--- config.mk ---
export PLATFORM = asap7
export DESIGN_NAME = alu_core_reg
export DESIGN_NICKNAME = d
export VERILOG_FILES = /design/src/rtl/alu_pkg.sv /design/src/rtl/alu_comb.sv /design/src/rtl/alu_core_reg.sv
export SDC_FILE = /design/constraint.sdc
export NUM_CORES = 1
export LEC_CHECK = 0
export ABC_AREA = 0
export BUFFER_PORTS_ARGS = -buffer_cell BUFx2_ASAP7_75t_R
export CORE_MARGIN = 3
export CORE_UTILIZATION = 50
export CORNER = BC
export CTS_CLUSTER_DIAMETER = 40
export DETAILED_ROUTE_END_ITERATION = 10
export GPL_TIMING_DRIVEN = 0
export PLACE_DENSITY_LB_ADDON = 0.25
export SLEW_MARGIN = 5
export SYNTH_ARGS = -nofsm -noshare
export SYNTH_HDL_FRONTEND = slang
export SYNTH_HIERARCHICAL = 1
export SYNTH_MINIMUM_KEEP_SIZE = 0
export SYNTH_SLANG_ARGS = --single-unit
--- constraint.sdc ---
# times in ps, capacitances in fF
create_clock -name clk -period 579 [get_ports clk]
set_input_delay 57.9 -clock clk [delete_from_list [all_inputs] [get_ports clk]]
set_output_delay 57.9 -clock clk [all_outputs]
set_load 2 [all_outputs]
--- src/rtl/alu_pkg.sv ---
// Shared opcode encoding and default sizing for the registered ALU.
package alu_pkg;

  localparam int unsigned ALU_WIDTH = 8;
  localparam int unsigned ALU_DEPTH = 3;

  typedef enum logic [2:0] {
    OP_ADD = 3'd0,
    OP_SUB = 3'd1,
    OP_AND = 3'd2,
    OP_OR  = 3'd3,
    OP_XOR = 3'd4,
    OP_NOT = 3'd5,
    OP_SHL = 3'd6,
    OP_SHR = 3'd7
  } alu_op_e;

endpackage

--- src/rtl/alu_comb.sv ---
// Combinational ALU datapath: result plus carry, zero and overflow for the next register load.
module alu_comb
  import alu_pkg::*;
#(
  parameter int unsigned WIDTH = ALU_WIDTH,
  parameter int unsigned DEPTH = ALU_DEPTH
) (
  input  logic [WIDTH-1:0] operand_a,
  input  logic [WIDTH-1:0] operand_b,
  input  logic [DEPTH-1:0] opcode,
  output logic [WIDTH-1:0] y_next,
  output logic             carry_next,
  output logic             zero_next,
  output logic             overflow_next
);

  localparam int unsigned MSB = WIDTH - 1;

  logic [WIDTH:0] sum;
  logic [WIDTH:0] diff;
  logic           hit;

  always_comb begin
    sum           = {1'b0, operand_a} + {1'b0, operand_b};
    diff          = {1'b0, operand_a} - {1'b0, operand_b};
    y_next        = '0;
    carry_next    = 1'b0;
    overflow_next = 1'b0;
    hit           = 1'b1;
    case (opcode)
      OP_ADD: begin
        y_next        = sum[WIDTH-1:0];
        carry_next    = sum[WIDTH];
        overflow_next = (operand_a[MSB] == operand_b[MSB]) && (sum[MSB] != operand_a[MSB]);
      end
      OP_SUB: begin
        // the extra bit of the widened subtraction is the unsigned borrow
        y_next        = diff[WIDTH-1:0];
        carry_next    = diff[WIDTH];
        overflow_next = (operand_a[MSB] != operand_b[MSB]) && (diff[MSB] != operand_a[MSB]);
      end
      OP_AND: y_next = operand_a & operand_b;
      OP_OR:  y_next = operand_a | operand_b;
      OP_XOR: y_next = operand_a ^ operand_b;
      OP_NOT: y_next = ~operand_a;
      OP_SHL: begin
        y_next     = {operand_a[WIDTH-2:0], 1'b0};
        carry_next = operand_a[MSB];
      end
      OP_SHR: begin
        y_next     = {1'b0, operand_a[WIDTH-1:1]};
        carry_next = operand_a[0];
      end
      default: hit = 1'b0;
    endcase
    // an unmatched opcode reports all flags clear, including zero
    zero_next = hit && (y_next == '0);
  end

endmodule

--- src/rtl/alu_core_reg.sv ---
// Integer ALU with a single asynchronously-reset output register stage.
module alu_core_reg
  import alu_pkg::*;
#(
  parameter int unsigned WIDTH = ALU_WIDTH,
  parameter int unsigned DEPTH = ALU_DEPTH
) (
  input  logic             clk,
  input  logic             rst,
  input  logic [WIDTH-1:0] operand_a,
  input  logic [WIDTH-1:0] operand_b,
  input  logic [DEPTH-1:0] opcode,
  output logic [WIDTH-1:0] y,
  output logic             carry,
  output logic             zero,
  output logic             overflow
);

  logic [WIDTH-1:0] y_d, y_q;
  logic             carry_d, carry_q;
  logic             zero_d, zero_q;
  logic             overflow_d, overflow_q;

  alu_comb #(
    .WIDTH(WIDTH),
    .DEPTH(DEPTH)
  ) u_alu_comb (
    .operand_a    (operand_a),
    .operand_b    (operand_b),
    .opcode       (opcode),
    .y_next       (y_d),
    .carry_next   (carry_d),
    .zero_next    (zero_d),
    .overflow_next(overflow_d)
  );

  always_ff @(posedge clk or posedge rst) begin
    if (rst) begin
      y_q        <= '0;
      carry_q    <= 1'b0;
      zero_q     <= 1'b0;
      overflow_q <= 1'b0;
    end else begin
      y_q        <= y_d;
      carry_q    <= carry_d;
      zero_q     <= zero_d;
      overflow_q <= overflow_d;
    end
  end

  assign y        = y_q;
  assign carry    = carry_q;
  assign zero     = zero_q;
  assign overflow = overflow_q;

endmodule

--- asap7_excerpts/config.mk ---
# From asap7/config.mk (excerpt)
# The design's config.mk overrides what is set with ?=.
export DONT_USE_CELLS          = *x1p*_ASAP7* *xp*_ASAP7*
export DONT_USE_CELLS          += SDF* ICG*
export PLACE_DENSITY ?= 0.60
export MIN_ROUTING_LAYER       ?= M2
export MIN_CLK_ROUTING_LAYER   ?= M4
export MAX_ROUTING_LAYER       ?= M7
--- asap7_excerpts/tech.lef ---
# From asap7/lef/asap7_tech_1x_201209.lef (excerpt)
LAYER M1
  TYPE ROUTING ;
  DIRECTION VERTICAL ;
  PITCH 0.036 ;
  WIDTH 0.018 ;
END M1
LAYER M2
  TYPE ROUTING ;
  DIRECTION HORIZONTAL ;
  WIDTH 0.018 ;
  PITCH 0.045 0.036 ;
END M2
LAYER M3
  TYPE ROUTING ;
  DIRECTION VERTICAL ;
  PITCH 0.036 ;
  WIDTH 0.018 ;
END M3
LAYER M4
  TYPE ROUTING ;
  DIRECTION HORIZONTAL ;
  PITCH 0.048 ;
  WIDTH 0.024 ;
END M4
LAYER M5
  TYPE ROUTING ;
  DIRECTION VERTICAL ;
  PITCH 0.048 ;
  WIDTH 0.024 ;
END M5
LAYER M6
  TYPE ROUTING ;
  DIRECTION HORIZONTAL ;
  PITCH 0.064 ;
  WIDTH 0.032 ;
END M6
LAYER M7
  TYPE ROUTING ;
  DIRECTION VERTICAL ;
  PITCH 0.064 ;
  WIDTH 0.032 ;
  TYPE ROUTING ;
  DIRECTION VERTICAL ;
END M7
# From asap7/lef/asap7sc7p5t_28_R_1x_220121a.lef (excerpt)
SITE asap7sc7p5t
  CLASS CORE ;
  SIZE 0.054 BY 0.270 ;
END asap7sc7p5t
--- asap7_excerpts/setRC.tcl ---
# From asap7/setRC.tcl (excerpt)
# Resistance in kohm and capacitance in fF, per um of wire. Final timing uses extracted values instead.
set_layer_rc -layer M2 -resistance 4.62311E-02 -capacitance 1.84542E-01
set_layer_rc -layer M3 -resistance 3.63251E-02 -capacitance 1.53955E-01
set_layer_rc -layer M4 -resistance 2.03083E-02 -capacitance 1.89434E-01
set_layer_rc -layer M5 -resistance 1.93005E-02 -capacitance 1.71593E-01
set_layer_rc -layer M6 -resistance 1.18619E-02 -capacitance 1.76146E-01
set_layer_rc -layer M7 -resistance 1.25311E-02 -capacitance 1.47030E-01
set_wire_rc -signal -resistance 3.23151E-02 -capacitance 1.73323E-01
set_wire_rc -clock -resistance 5.13971E-02 -capacitance 1.44549E-01
--- asap7_excerpts/cells.lib ---
/* An excerpt, not the whole library; the values are those that the flow read. It holds, for a
   selection of cell families, the type with the most instances after synthesis of run 1. It also
   covers part of the worst setup path after layout of run 1. Delay tables are given for some arcs
   of that path, cut to the rows and columns near its slews and loads. Of an arc's conditions, only
   those that set its delay on the path are kept. Units and nominal conditions, the same in each
   file, are given once. Everything else is left out. */
/* asap7/lib/NLDM/asap7sc7p5t_AO_RVT_FF_nldm_211120.lib.gz */
library (asap7sc7p5t_AO_RVT_FF_nldm_211120) {
  delay_model : table_lookup;
  capacitive_load_unit (1,ff);
  leakage_power_unit : "1pW";
  time_unit : "1ps";
  voltage_unit : "1V";
  nom_temperature : 0;
  nom_voltage : 0.77;
  operating_conditions (PVT_0P77V_0C) {
    process : 1;
    temperature : 0;
    voltage : 0.77;
  }
  lu_table_template (delay_template_7x7_x1) {
    variable_1 : input_net_transition;
    variable_2 : total_output_net_capacitance;
  }
  cell (AO21x1_ASAP7_75t_R) {
    area : 0.08748;
    leakage_power () {
      value : 82.0151;
    }
    pin (Y) {
      direction : output;
      function : "(A1 * A2) + (B)";
    }
    pin (A1) {
      direction : input;
      capacitance : 0.620008;
    }
    pin (A2) {
      direction : input;
      capacitance : 0.634173;
    }
    pin (B) {
      direction : input;
      capacitance : 0.634463;
    }
  }
  cell (AOI221x1_ASAP7_75t_R) {
    area : 0.20412;
    pin (Y) {
      direction : output;
      function : "(!A1 * !B1 * !C) + (!A1 * !B2 * !C) + (!A2 * !B1 * !C) + (!A2 * !B2 * !C)";
      timing () {
        related_pin : "C";
        timing_sense : negative_unate;
        timing_type : combinational;
        when : "(A1 * !A2 * B1 * !B2)";
        cell_rise (delay_template_7x7_x1) {
          index_1 ("5, 10, 20");
          index_2 ("1.44, 2.88");
          values ( \
            "11.8567, 17.3633", \
            "13.2235, 18.7567", \
            "16.1391, 21.6599" \
          );
        }
      }
    }
    pin (A1) {
      direction : input;
      capacitance : 0.975663;
    }
    pin (A2) {
      direction : input;
      capacitance : 0.929709;
    }
    pin (B1) {
      direction : input;
      capacitance : 0.978058;
    }
    pin (B2) {
      direction : input;
      capacitance : 0.937198;
    }
    pin (C) {
      direction : input;
      capacitance : 0.953341;
    }
  }
}
/* asap7/lib/NLDM/asap7sc7p5t_INVBUF_RVT_FF_nldm_220122.lib.gz */
library (asap7sc7p5t_INVBUF_RVT_FF_nldm_211120) {
  lu_table_template (delay_template_7x7_x1) {
    variable_1 : input_net_transition;
    variable_2 : total_output_net_capacitance;
  }
  cell (BUFx2_ASAP7_75t_R) {
    area : 0.0729;
    pin (Y) {
      direction : output;
      function : "A";
      timing () {
        related_pin : "A";
        timing_sense : positive_unate;
        timing_type : combinational;
        cell_fall (delay_template_7x7_x1) {
          index_1 ("5, 10");
          index_2 ("1.44, 2.88, 5.76, 11.52");
          values ( \
            "13.3951, 15.6055, 19.421, 26.363", \
            "15.033, 17.2451, 21.0313, 27.9712" \
          );
        }
      }
    }
    pin (A) {
      direction : input;
      capacitance : 0.577042;
    }
  }
  cell (INVx1_ASAP7_75t_R) {
    area : 0.04374;
    leakage_power () {
      value : 32.6162;
    }
    pin (Y) {
      direction : output;
      function : "!A";
    }
    pin (A) {
      direction : input;
      capacitance : 0.683716;
    }
  }
}
/* asap7/lib/NLDM/asap7sc7p5t_OA_RVT_FF_nldm_211120.lib.gz */
library (asap7sc7p5t_OA_RVT_FF_nldm_211120) {
  lu_table_template (delay_template_7x7_x1) {
    variable_1 : input_net_transition;
    variable_2 : total_output_net_capacitance;
  }
  cell (OA211x2_ASAP7_75t_R) {
    area : 0.11664;
    pin (Y) {
      direction : output;
      function : "(A1 * B * C) + (A2 * B * C)";
      timing () {
        related_pin : "A1";
        timing_sense : positive_unate;
        timing_type : combinational;
        cell_fall (delay_template_7x7_x1) {
          index_1 ("5, 10, 20, 40");
          index_2 ("1.44, 2.88, 5.76");
          values ( \
            "22.3442, 25.1284, 29.6738", \
            "23.382, 26.1797, 30.7215", \
            "25.5373, 28.3181, 32.8476", \
            "29.6306, 32.4652, 37.0322" \
          );
        }
      }
    }
    pin (A1) {
      direction : input;
      capacitance : 0.541166;
    }
    pin (A2) {
      direction : input;
      capacitance : 0.570419;
    }
    pin (B) {
      direction : input;
      capacitance : 0.437017;
    }
    pin (C) {
      direction : input;
      capacitance : 0.447261;
    }
  }
}
/* asap7/lib/NLDM/asap7sc7p5t_SIMPLE_RVT_FF_nldm_211120.lib.gz */
library (asap7sc7p5t_SIMPLE_RVT_FF_nldm_250407) {
  lu_table_template (delay_template_7x7) {
    variable_1 : input_net_transition;
    variable_2 : total_output_net_capacitance;
  }
  cell (AND2x2_ASAP7_75t_R) {
    area : 0.08748;
    cell_leakage_power : 91.3895;
    leakage_power () {
      value : 91.3895;
    }
    pin (Y) {
      direction : output;
      function : "(A * B)";
    }
    pin (A) {
      direction : input;
      capacitance : 0.565527;
    }
    pin (B) {
      direction : input;
      capacitance : 0.577011;
    }
  }
  cell (AND4x2_ASAP7_75t_R) {
    area : 0.11664;
    pin (Y) {
      direction : output;
      function : "(A * B * C * D)";
      timing () {
        related_pin : "D";
        timing_sense : positive_unate;
        timing_type : combinational;
        cell_rise (delay_template_7x7) {
          index_1 ("5, 10");
          index_2 ("1.44, 2.88, 5.76");
          values ( \
            "26.2911, 29.5639, 34.8911", \
            "26.9154, 30.1883, 35.5136" \
          );
        }
      }
    }
    pin (A) {
      direction : input;
      capacitance : 0.656848;
    }
    pin (B) {
      direction : input;
      capacitance : 0.613642;
    }
    pin (C) {
      direction : input;
      capacitance : 0.611367;
    }
    pin (D) {
      direction : input;
      capacitance : 0.629098;
    }
  }
  cell (MAJx2_ASAP7_75t_R) {
    area : 0.13122;
    cell_leakage_power : 132.383;
    leakage_power () {
      value : 132.383;
    }
    pin (Y) {
      direction : output;
      function : "(A * B) + (A * C) + (B * C)";
    }
    pin (A) {
      direction : input;
      capacitance : 0.660089;
    }
    pin (B) {
      direction : input;
      capacitance : 1.2507;
    }
    pin (C) {
      direction : input;
      capacitance : 1.07706;
    }
  }
}
; ---- Cells and area after synthesis of run 1, for the excerpt's cell types
[synth_cell_usage]
columns = cell, count, area_um2
row1 = INVx1, 21, 0.919
row2 = AND2x2, 19, 1.662
row3 = AO21x1, 18, 1.575
row4 = MAJx2, 15, 1.968
row5 = OA211x2, 13, 1.516
row6 = BUFx2, 8, 0.583
row7 = AOI221x1, 5, 1.021
row8 = AND4x2, 1, 0.117
row9 = other types (38), 138, 19.114
row10 = total, 238, 28.475

; ---- Worst setup path after layout of run 1, arc by arc
; With extracted wires. A load is pins plus wire; the timer also models wire resistance, so a delay can differ from the table's value at that load.
[layout_path_start]
path_type = input to register
port_arrival_ps = 57.9
[layout_arcs]
columns = cell, pins, edge_in_out, wire_delay_in_ps, input_slew_ps, output_load_fF, cell_delay_ps, t_out_ps
row1 = BUFx2, A -> Y, fall -> fall, 0.1, 0.2, 3.71, 15.0, 73.0
row2 = BUFx4f, A -> Y, fall -> fall, 0.2, 12.9, 9.04, 19.2, 92.4
row3 = AND2x2, B -> Y, fall -> fall, 0.6, 15.8, 1.70, 17.8, 110.8
row4 = FAx1, CI -> CON, fall -> rise, 0.1, 8.0, 0.90, 15.3, 126.2
row5 = INVx1, A -> Y, rise -> fall, 0.1, 27.5, 2.37, 14.2, 140.5
row6 = MAJx2, C -> Y, fall -> fall, 0.1, 18.3, 1.53, 22.9, 163.6
row7 = MAJx2, C -> Y, fall -> fall, 0.2, 9.1, 3.47, 23.8, 187.6
row8 = OA211x2, A1 -> Y, fall -> fall, 0.5, 14.5, 1.13, 23.7, 211.8
row9 = AOI221x1, C -> Y, fall -> rise, 0.1, 10.3, 2.44, 17.0, 229.0
row10 = OA211x2, B -> Y, rise -> rise, 0.4, 28.5, 0.66, 23.0, 252.4
row11 = AND4x2, D -> Y, rise -> rise, 0.0, 8.0, 0.74, 25.1, 277.5
[layout_capture]
arrival_time_ps = 277.5
required_time_ps = 594.1
setup_slack_ps = 316.6

==> impl_metrics.csv, run 1 <==
group,metric,value,unit
clock_tree,cts_buffer_depth,2,
global_route,grt_remaining_overflow,0,
power,peakVddDrop,620,µV
clock_tree,clockRootBuffer,"BUFx2",
routing,ant_nets,0,
setup_path,worstPathArrival,278,ps
routing,firstDrtPassIters,2,
power,p_per_area,4020,nW/µm²
timing,finalMaxSlewViolations,0,
cells_and_area,multiInputGateArea,20.3,µm²
routing,vias,2161,
timing,period_share,0.453,
yosys,synthFlopType,"DFFASRHQNx1",
timing,fmax,3.81,GHz
setup_path,cp_slowest_cell,"AND4x2",
timing,setup_tns,0,ps
routing,vias_per_cell,6.57,
setup_path,cp_top_family,"compound AO/OA/AOI/OAI gates",
clock_tree,cts.clk_slew.worst_paths,14,ps
timing,hold_violations,0,
cells_and_area,area_growth,14.0,%
worst_hold_path,hp-class,"in2async",
floorplan,std_cell_rows,27,
timing,tightestPinTransition,40.4,ps
yosys,syn_area,28.5,µm²
power,p_leak,19.7,nW
floorplan,start_util,0.520,
yosys,yosysWarnings,33,
yosys,synthCells,238,
routing,route.detailed.drc,0,
setup_path,crit_buf_inv,3,
timing,setup_viol,0,
setup_path,slowest_delay,25,ps
clock_tree,cts-buffers-inserted,3,
setup_path,cp-start-kind,"input pin",
yosys,synth_cell_types,46,
yosys,seq_area_frac_synth,0.146,
cells_and_area,diodes,0,
floorplan,die_x,13.5,µm
yosys,synthArstFlopShare,1.00,
cells_and_area,register_area,4.17,µm²
routing,drtIter0Drc,52,
placement,dp_hpwl,499,µm
global_route,grtUsageTotal,0.0385,
clock_tree,cts_resized,0,
clock_tree,post-cts-setup-buffer-count,0,
routing,routed_wl,582,µm
routing,wl_per_cell,1.77,µm
clock_tree,cts_tree,"done",
floorplan,ios,32,
floorplan,core_area,54.7,µm²
clock_tree,ctsHtreeMaxLevel,1,
power,total_power,130,µW
clock_tree,cts_num_sinks,11,
flow_run,maxCapViolations,0,
global_route,grt_pass1_vias,2065,
placement,numPortBuffers,23,
timing,rsz0062_at_grt,"false",
cells_and_area,n_fill_cell,333,
yosys,syn_area_per_cell,0.120,µm²
floorplan,fp.dieH,13.5,µm
setup_path,crit_chain,"BUFx2 -> BUFx4f -> AND2x2 -> FAx1 -> INVx1 -> MAJx2 -> MAJx2 -> OA211x2 -> AOI221x1 -> OA211x2 -> AND4x2",
cells_and_area,final_layout_size_suffix_gt1_frac,0.556,
global_route,grt_max_degree,12,
setup_path,path_class,"in2reg",
setup_path,required,594,ps
placement,place.gp.congestion,0.484,
cells_and_area,final_util,0.593,
cells_and_area,fin_nets,298,
clock_tree,hold_buffers,0,
timing,hold_ws,29.0,ps
timing,fin_crit,262,ps
yosys,ys_seq_elements,11,
timing,max_slew_margin,0.874,
run_status,status,"completed",
floorplan,fp.dieArea,183,µm²
setup_path,path_max_fanout,10,
setup_path,cp-end-kind,"flip-flop",
global_route,grt_pass1_wl,929,µm
==> per-stage QoR <==
stage,area (µm²),setup slack (ps),std cells
floorplan,28.9,318,248
global placement,32.2,286,325
detailed placement,32.2,286,325
CTS,32.5,316,329
global route,32.5,311,329
finish,32.5,317,329
==> area by class of cell <==
cell class                 count  area share
buffer                        19      0.0647
clock buffer                   4     0.00898
inverter                      35      0.0588
multi-input combinational    172       0.624
sequential                    11       0.128
tap                           54      0.0485
tie                           11      0.0148
timing repair buffer          23      0.0517
==> how the worst max path moves through the flow <==
stage / from / endpoint / slack (ps) / cells after the start
CTS: operand_a[0] / zero / 316 / 11
finish: operand_a[0] / zero / 317 / 11
global route: operand_a[0] / zero / 311 / 11
floorplan: operand_a[0] / zero / 318 / 10
detailed placement: operand_a[0] / zero / 286 / 11
global placement: operand_a[0] / zero / 286 / 11
==> cell usage after synthesis (7+ instances only) <==
cell / n / area share
DFFASRHQNx1: 11 / 0.15
INVx3: 12 / 0.031
OA211x2: 13 / 0.053
AND2x2: 19 / 0.058
OA21x2: 10 / 0.036
AO21x1: 18 / 0.055
BUFx2: 8 / 0.020
XNOR2x2: 12 / 0.068
OR2x2: 7 / 0.022
AND3x1: 7 / 0.022
MAJx2: 15 / 0.069
OAI21x1: 7 / 0.029
INVx1: 21 / 0.032
NAND2x1: 10 / 0.031
OR3x1: 9 / 0.028
==> registers in the layout, indices dropped and copies added, names as in the netlist <==
signal,count
y,8
carry,1
overflow,1
zero,1
==> cells by family (layout without fill, tap and decap cells) <==
group	after synthesis	after routing	share of synthesized area
and+or+nand+nor	67	67	0.225
xor gates and xnor gates	18	18	0.102
other	1	11	0.00154
buffers and inverters	54	81	0.141
adders and majority gates	16	16	0.0763
DFF	11	11	0.146
AOI/OAI and AO/OA	71	71	0.308
==> layer usage <==
layer | vias to the layer above | global-route usage | routed length, µm
M3 | 91 | 0.0762 | 270
M4 | 19 | 0.0135 | 57
M5 | 0 | 0.0153 | 35
M6 | 0 | 0 | 0
M7 | - | 0 | 0
M1 | 879 | - | -
M2 | 1172 | 0.0813 | 219
==> layout by cell type (no fill, tap or decap), drive strengths merged, types with 2 or more instances in the layout <==
cell type and n:
MAJ 15, OAI21 7, AND3 8, OA31 4
OR2 7, NOR3 3, OA21 10, AOI221 5
AO221 2, NOR2 5, INV 35, XOR2 4
OR3 10, AO21 20, OA211 13, TIEHI 11
NAND2 10, AO32 4, AND2 19, XNOR2 14
AND4 2, BUF 46, DFFASRHQN 11
==> where the power goes <==
group | switching, mW | leakage (nW) | internal [mW] | total (mW)
logic | 0.0399 | 18.3 | 0.0434 | 0.0833
registers | 0.00261 | 1.26 | 0.0266 | 0.0293
clock network | 0.00875 | 0.174 | 0.00914 | 0.0179
total | 0.0512 | 19.7 | 0.0792 | 0.130
Note: power is estimated with default switching activity, not from simulation.
==> inputs of run 2 (changes only) <==
Clock period 579 ps to 245 ps, I/O delays scaled along.
==> impl_metrics.csv, run 2 (synthesis gave the netlist of run 1 again) <==
group,metric,value,unit
run_status,status,"completed",
cells_and_area,most-common-layout-cells,"36 x BUFx2, 21 x INVx1, 19 x AND2x2",
cells_and_area,layout_commonest_cell,"BUFx2",
global_route,grtUsageTotal,0.0385,
floorplan,ios,32,
cells_and_area,diodes,0,
placement,dp_hpwl,499,µm
cells_and_area,area_growth,14.2,%
routing,vias,2135,
global_route,grt_max_degree,12,
power,total_power,309,µW
global_route,grt_remaining_overflow,0,
timing,hold_ws,7.41,ps
timing,setup_viol,0,
timing,finalMaxSlewViolations,0,
setup_path,cp-end-kind,"flip-flop",
routing,ant_nets,0,
setup_path,required,260,ps
cells_and_area,largest_register_ffs,8,
routing,drtIter0Drc,45,
clock_tree,cts.clk_slew.worst_paths,14,ps
cells_and_area,final_cell_count_no_fill,330,
setup_path,worstPathArrival,245,ps
clock_tree,clockRootBuffer,"BUFx2",
timing,period_share,0.936,
routing,drt-m2-wl,222,µm
clock_tree,cts_resized,0,
routing,firstDrtPassIters,4,
placement,numPortBuffers,23,
setup_path,path_class,"in2reg",
timing,rsz0062_at_grt,"false",
setup_path,crit_chain,"BUFx2 -> BUFx4f -> AND2x2 -> FAx1 -> INVx1 -> MAJx2 -> MAJx2 -> OA211x2 -> AOI221x1 -> OA211x2 -> AND4x2",
routing,routed_wl,583,µm
clock_tree,cts-buffers-inserted,3,
floorplan,die_x,13.5,µm
routing,route.detailed.drc,0,
power,p_per_area,9490,nW/µm²
routing,wl_per_cell,1.77,µm
clock_tree,cts_tree,"done",
cells_and_area,n_fill_cell,331,
setup_path,cp_slowest_cell,"AND4x2",
timing,max_slew_margin,0.878,
clock_tree,cts_num_sinks,11,
clock_tree,cts_buffer_depth,2,
routing,routed-wl-m3,274,µm
cells_and_area,final_layout_size_suffix_gt1_frac,0.558,
global_route,grt_pass1_vias,2068,
cells_and_area,fin_nets,299,
setup_path,cp-start-kind,"input pin",
floorplan,fp.dieH,13.5,µm
clock_tree,ctsHtreeMaxLevel,1,
floorplan,fp.dieArea,183,µm²
timing,hold_violations,0,
worst_hold_path,hp-class,"in2async",
power,peakVddDrop,1470,µV
global_route,grt_pass1_wl,930,µm
routing,vias_per_cell,6.47,
timing,fin_crit,229,ps
placement,post-place-cells,325,
timing,setup_tns,0,ps
routing,wl_m4,52,µm
flow_run,maxCapViolations,0,
clock_tree,post-cts-setup-buffer-count,0,
floorplan,std_cell_rows,27,
timing,tightestPinTransition,39.1,ps
timing,fmax,4.36,GHz
setup_path,path_max_fanout,10,
floorplan,start_util,0.520,
placement,place.gp.congestion,0.484,
setup_path,slowest_delay,25,ps
floorplan,core_area,54.7,µm²
power,p_leak,19.7,nW
==> run 2: changes by cell type in the layout (fill, tap and decap cells not counted), sizes merged <==
cell	change
BUF	+1
==> run 2: path summary, 6_finish.rpt <==
kind | startpoint | slack (ps) | depth (start not counted) | to
max | operand_a[0] | 16 | 11 | zero
min | rst | 7 | 3 | y[2]
min in group clk | operand_b[0] | 17 | 3 | y[0]
max in group asynchronous | rst | 224 | 3 | carry
==> run 2: final cells by class <==
cell class	instances	area, µm²	area share
plain buffers	19	2.10	0.0645
repair buffers	24	1.75	0.0538
clock buffers	4	0.292	0.00896
flip-flops and latches	11	4.17	0.128
inverters	35	1.91	0.0587
tie cells	11	0.481	0.0148
multi-input cells	172	20.3	0.623
well taps	54	1.57	0.0484
==> run 2: per-stage QoR <==
stage / cell area [µm²] / setup WS, ps / utilization
2_1_floorplan: 28.9 / 17.9 / -
3_3_place_gp: 32.2 / -14.1 / 0.588
3_5_place_dp: 32.2 / -14.2 / 0.588
4_1_cts: 32.5 / 15.4 / 0.594
5_1_grt: 32.5 / 10.2 / 0.594
6_report: 32.5 / 15.6 / 0.594
==> run 2: layer usage <==
layer / track usage / vias to the layer above / part of all wire
M7: 0 / - / 0
M1: - / 881 / -
M4: 0.0135 / 16 / 0.089
M3: 0.0762 / 94 / 0.47
M2: 0.0815 / 1144 / 0.38
M6: 0 / 0 / 0
M5: 0.0153 / 0 / 0.057
==> run 2: repair_timing <==
action / in CTS / in global routing
endpoints found under the setup margin: 0 / 0
hold buffers: 1 / 0
endpoints found under the hold margin: 11 / 0
==> run 2: power by group <==
group | switching [mW] | total, mW | internal [mW]
sequential | 0.00617 | 0.0691 | 0.0630
combinational | 0.0944 | 0.197 | 0.103
clock | 0.0206 | 0.0422 | 0.0216
total | 0.121 | 0.309 | 0.187
==> run 2: worst max-delay path: cells and delay by family <==
kind            cells  cell delay (ps)
compound gates      3               64
fa+ha+maj           3               62
buf+inv             3               49
simple gates        2               43
==> inputs of run 3 (changes only) <==
Settings changed: CORE_UTILIZATION 50 to 45, SYNTH_HIERARCHICAL 1 to not set, SYNTH_MINIMUM_KEEP_SIZE 0 to not set.
==> impl_metrics.csv, run 3 <==
group,metric,value,unit
run_status,status,"completed",
global_route,grt_remaining_overflow,0,
cells_and_area,largest_register_ffs,8,
clock_tree,cts_buffer_depth,2,
routing,firstDrtPassIters,4,
global_route,grt_pass1_wl,985,µm
timing,fmax,4.22,GHz
yosys,syn_area_per_cell,0.113,µm²
setup_path,worstPathArrival,252,ps
worst_hold_path,hp-class,"in2async",
global_route,use_m3,0.0715,
routing,vias,2273,
global_route,grt_max_degree,12,
yosys,synthCells,253,
power,p_leak,19.1,nW
clock_tree,cts_tree,"done",
cells_and_area,diodes,0,
clock_tree,cts_num_sinks,11,
cells_and_area,fin_nets,314,
yosys,ys_seq_elements,11,
yosys,synth_cell_types,43,
timing,rsz0062_at_grt,"false",
cells_and_area,final_layout_size_suffix_gt1_frac,0.445,
global_route,grt_pass1_vias,2124,
timing,tightestPinTransition,61.3,ps
routing,wl_per_cell,1.85,µm
power,total_power,294,µW
clock_tree,post-cts-setup-buffer-count,0,
power,p_per_area,9010,nW/µm²
routing,vias_per_cell,6.57,
yosys,synthFlopType,"DFFASRHQNx1",
floorplan,core_area,60.0,µm²
setup_path,cp-start-kind,"input pin",
yosys,synth_commonest_cells,"39 x INVx1, 25 x AO21x1, 20 x AND2x2",
global_route,busiest_layer,"M2",
placement,numPortBuffers,23,
cells_and_area,area_growth,14.2,%
flow_run,maxCapViolations,0,
yosys,yosysMostFrequentCell,"INVx1",
yosys,yosysWarnings,1,
routing,drtIter0Drc,71,
routing,drt-m2-wl,252,µm
routing,route.detailed.drc,0,
timing,period_share,0.967,
floorplan,std_cell_rows,28,
setup_path,slowest_delay,24,ps
setup_path,crit_chain,"BUFx2 -> BUFx6f -> AND3x1 -> AO21x1 -> MAJx2 -> FAx1 -> INVx1 -> MAJx2 -> MAJx2 -> AOI21x1 -> OA211x2 -> OA211x2 -> AND4x2",
yosys,syn_area,28.6,µm²
setup_path,path_max_fanout,10,
yosys,ys_top_cells_by_area,"DFFASRHQNx1 15%, AO21x1 7.6%, MAJx2 6.4%, AND2x2 6.1%, INVx1 6.0%",
cells_and_area,layout_commonest_cell,"INVx1",
setup_path,required,260,ps
yosys,seq_area_frac_synth,0.146,
clock_tree,ctsHtreeMaxLevel,1,
power,peakVddDrop,1710,µV
cells_and_area,most-common-layout-cells,"39 x INVx1, 36 x BUFx2, 25 x AO21x1",
yosys,synth.top_cell.area_share,0.146,
setup_path,cp-end-kind,"flip-flop",
setup_path,path_class,"in2reg",
timing,fin_crit,237,ps
timing,finalMaxSlewViolations,0,
placement,dp_hpwl,536,µm
timing,setup_viol,0,
routing,wl_m4,71,µm
global_route,grt_util_m2,0.0867,
clock_tree,cts.clk_slew.worst_paths,14,ps
clock_tree,cts-buffers-inserted,3,
routing,routed-wl-m3,288,µm
yosys,synthArstFlopShare,1.00,
floorplan,fp.dieH,14.0,µm
routing,routed_wl,639,µm
floorplan,start_util,0.476,
yosys,synth_area_leader_cell,"DFFASRHQNx1",
routing,ant_nets,0,
global_route,grtUsageTotal,0.0382,
floorplan,ios,32,
clock_tree,clockRootBuffer,"BUFx2",
clock_tree,cts_resized,0,
floorplan,die_x,14.0,µm
setup_path,crit_path_frequent_cell,"MAJx2",
clock_tree,hold_buffers,0,
floorplan,fp.dieArea,195,µm²
global_route,m4_usage,0.0123,
cells_and_area,final_util,0.544,
timing,hold_ws,7.17,ps
timing,max_slew_margin,0.809,
setup_path,cp_slowest_cell,"AND4x2",
timing,hold_violations,0,
placement,place.gp.congestion,0.524,
cells_and_area,n_fill_cell,377,
run 3: cell count changes after synthesis, sizes merged, moves of 4 or more:
cell   previous run  this run
OAI21             7         3
INV              35        41
AND3              8        12
AO21             20        26
AO22              1         5
XNOR2            14         8
run 3: power by group:
group | internal (mW) | leakage [nW] | total (mW) | switching (mW)
Sequential | 0.0631 | 1.25 | 0.0655 | 0.00238
Clock | 0.0216 | 0.174 | 0.0421 | 0.0205
Combinational | 0.0937 | 17.7 | 0.187 | 0.0928
Total | 0.178 | 19.1 | 0.294 | 0.116
run 3: kinds of logic after synthesis:
group | count (synthesis) | share of synthesized area
AOI/OAI and AO/OA | 78 | 0.335
DFF | 11 | 0.146
xor gates and xnor gates | 13 | 0.0734
adders and majority gates | 16 | 0.0785
buffers and inverters | 63 | 0.141
other | 1 | 0.00153
and+or+nand+nor | 71 | 0.224
run 3: layout make-up:
| class | count | area (µm²) | share of cell area |
|---|---|---|---|
| buffer | 22 | 2.23 | 0.0683 |
| clock buffer | 4 | 0.292 | 0.00893 |
| inverter | 41 | 1.84 | 0.0563 |
| multi-input combinational | 178 | 20.3 | 0.623 |
| sequential | 11 | 4.17 | 0.128 |
| tap | 56 | 1.63 | 0.0500 |
| tie | 11 | 0.481 | 0.0147 |
| timing repair buffer | 23 | 1.68 | 0.0513 |
run 3: worst max-delay path: cells and delay by family:
family | cells | cell delay [ps]
buf+inv | 3 | 41
compound gates | 4 | 65
fa+ha+maj | 4 | 80
simple gates | 2 | 38
run 3: final timing paths:
check	from	end	slack, ps	depth (start not counted)
setup / recovery	operand_a[0]	zero	8	13
hold / removal	rst	y[6]	7	2
max in group asynchronous	rst	y[0]	226	2
min in group clk	operand_a[7]	overflow	18	2
run 3: layer usage:
metal	share of wire	up-vias
M1	-	930
M2	0.39	1189
M7	0	-
M4	0.11	14
M5	0.041	0
M3	0.45	140
M6	0	0
run 3: through the flow:
stage          area, µm²  setup slack, ps  std cells  TNS, ps
2_1_floorplan       29.0            0.646        263        0
3_5_place_dp        32.3            -25.0        342    -62.5
4_1_cts             32.6             5.07        346        0
6_report            32.7             8.09        346        0
5_1_grt             32.7            0.934        346        0
3_3_place_gp        32.3            -23.6        342    -57.2
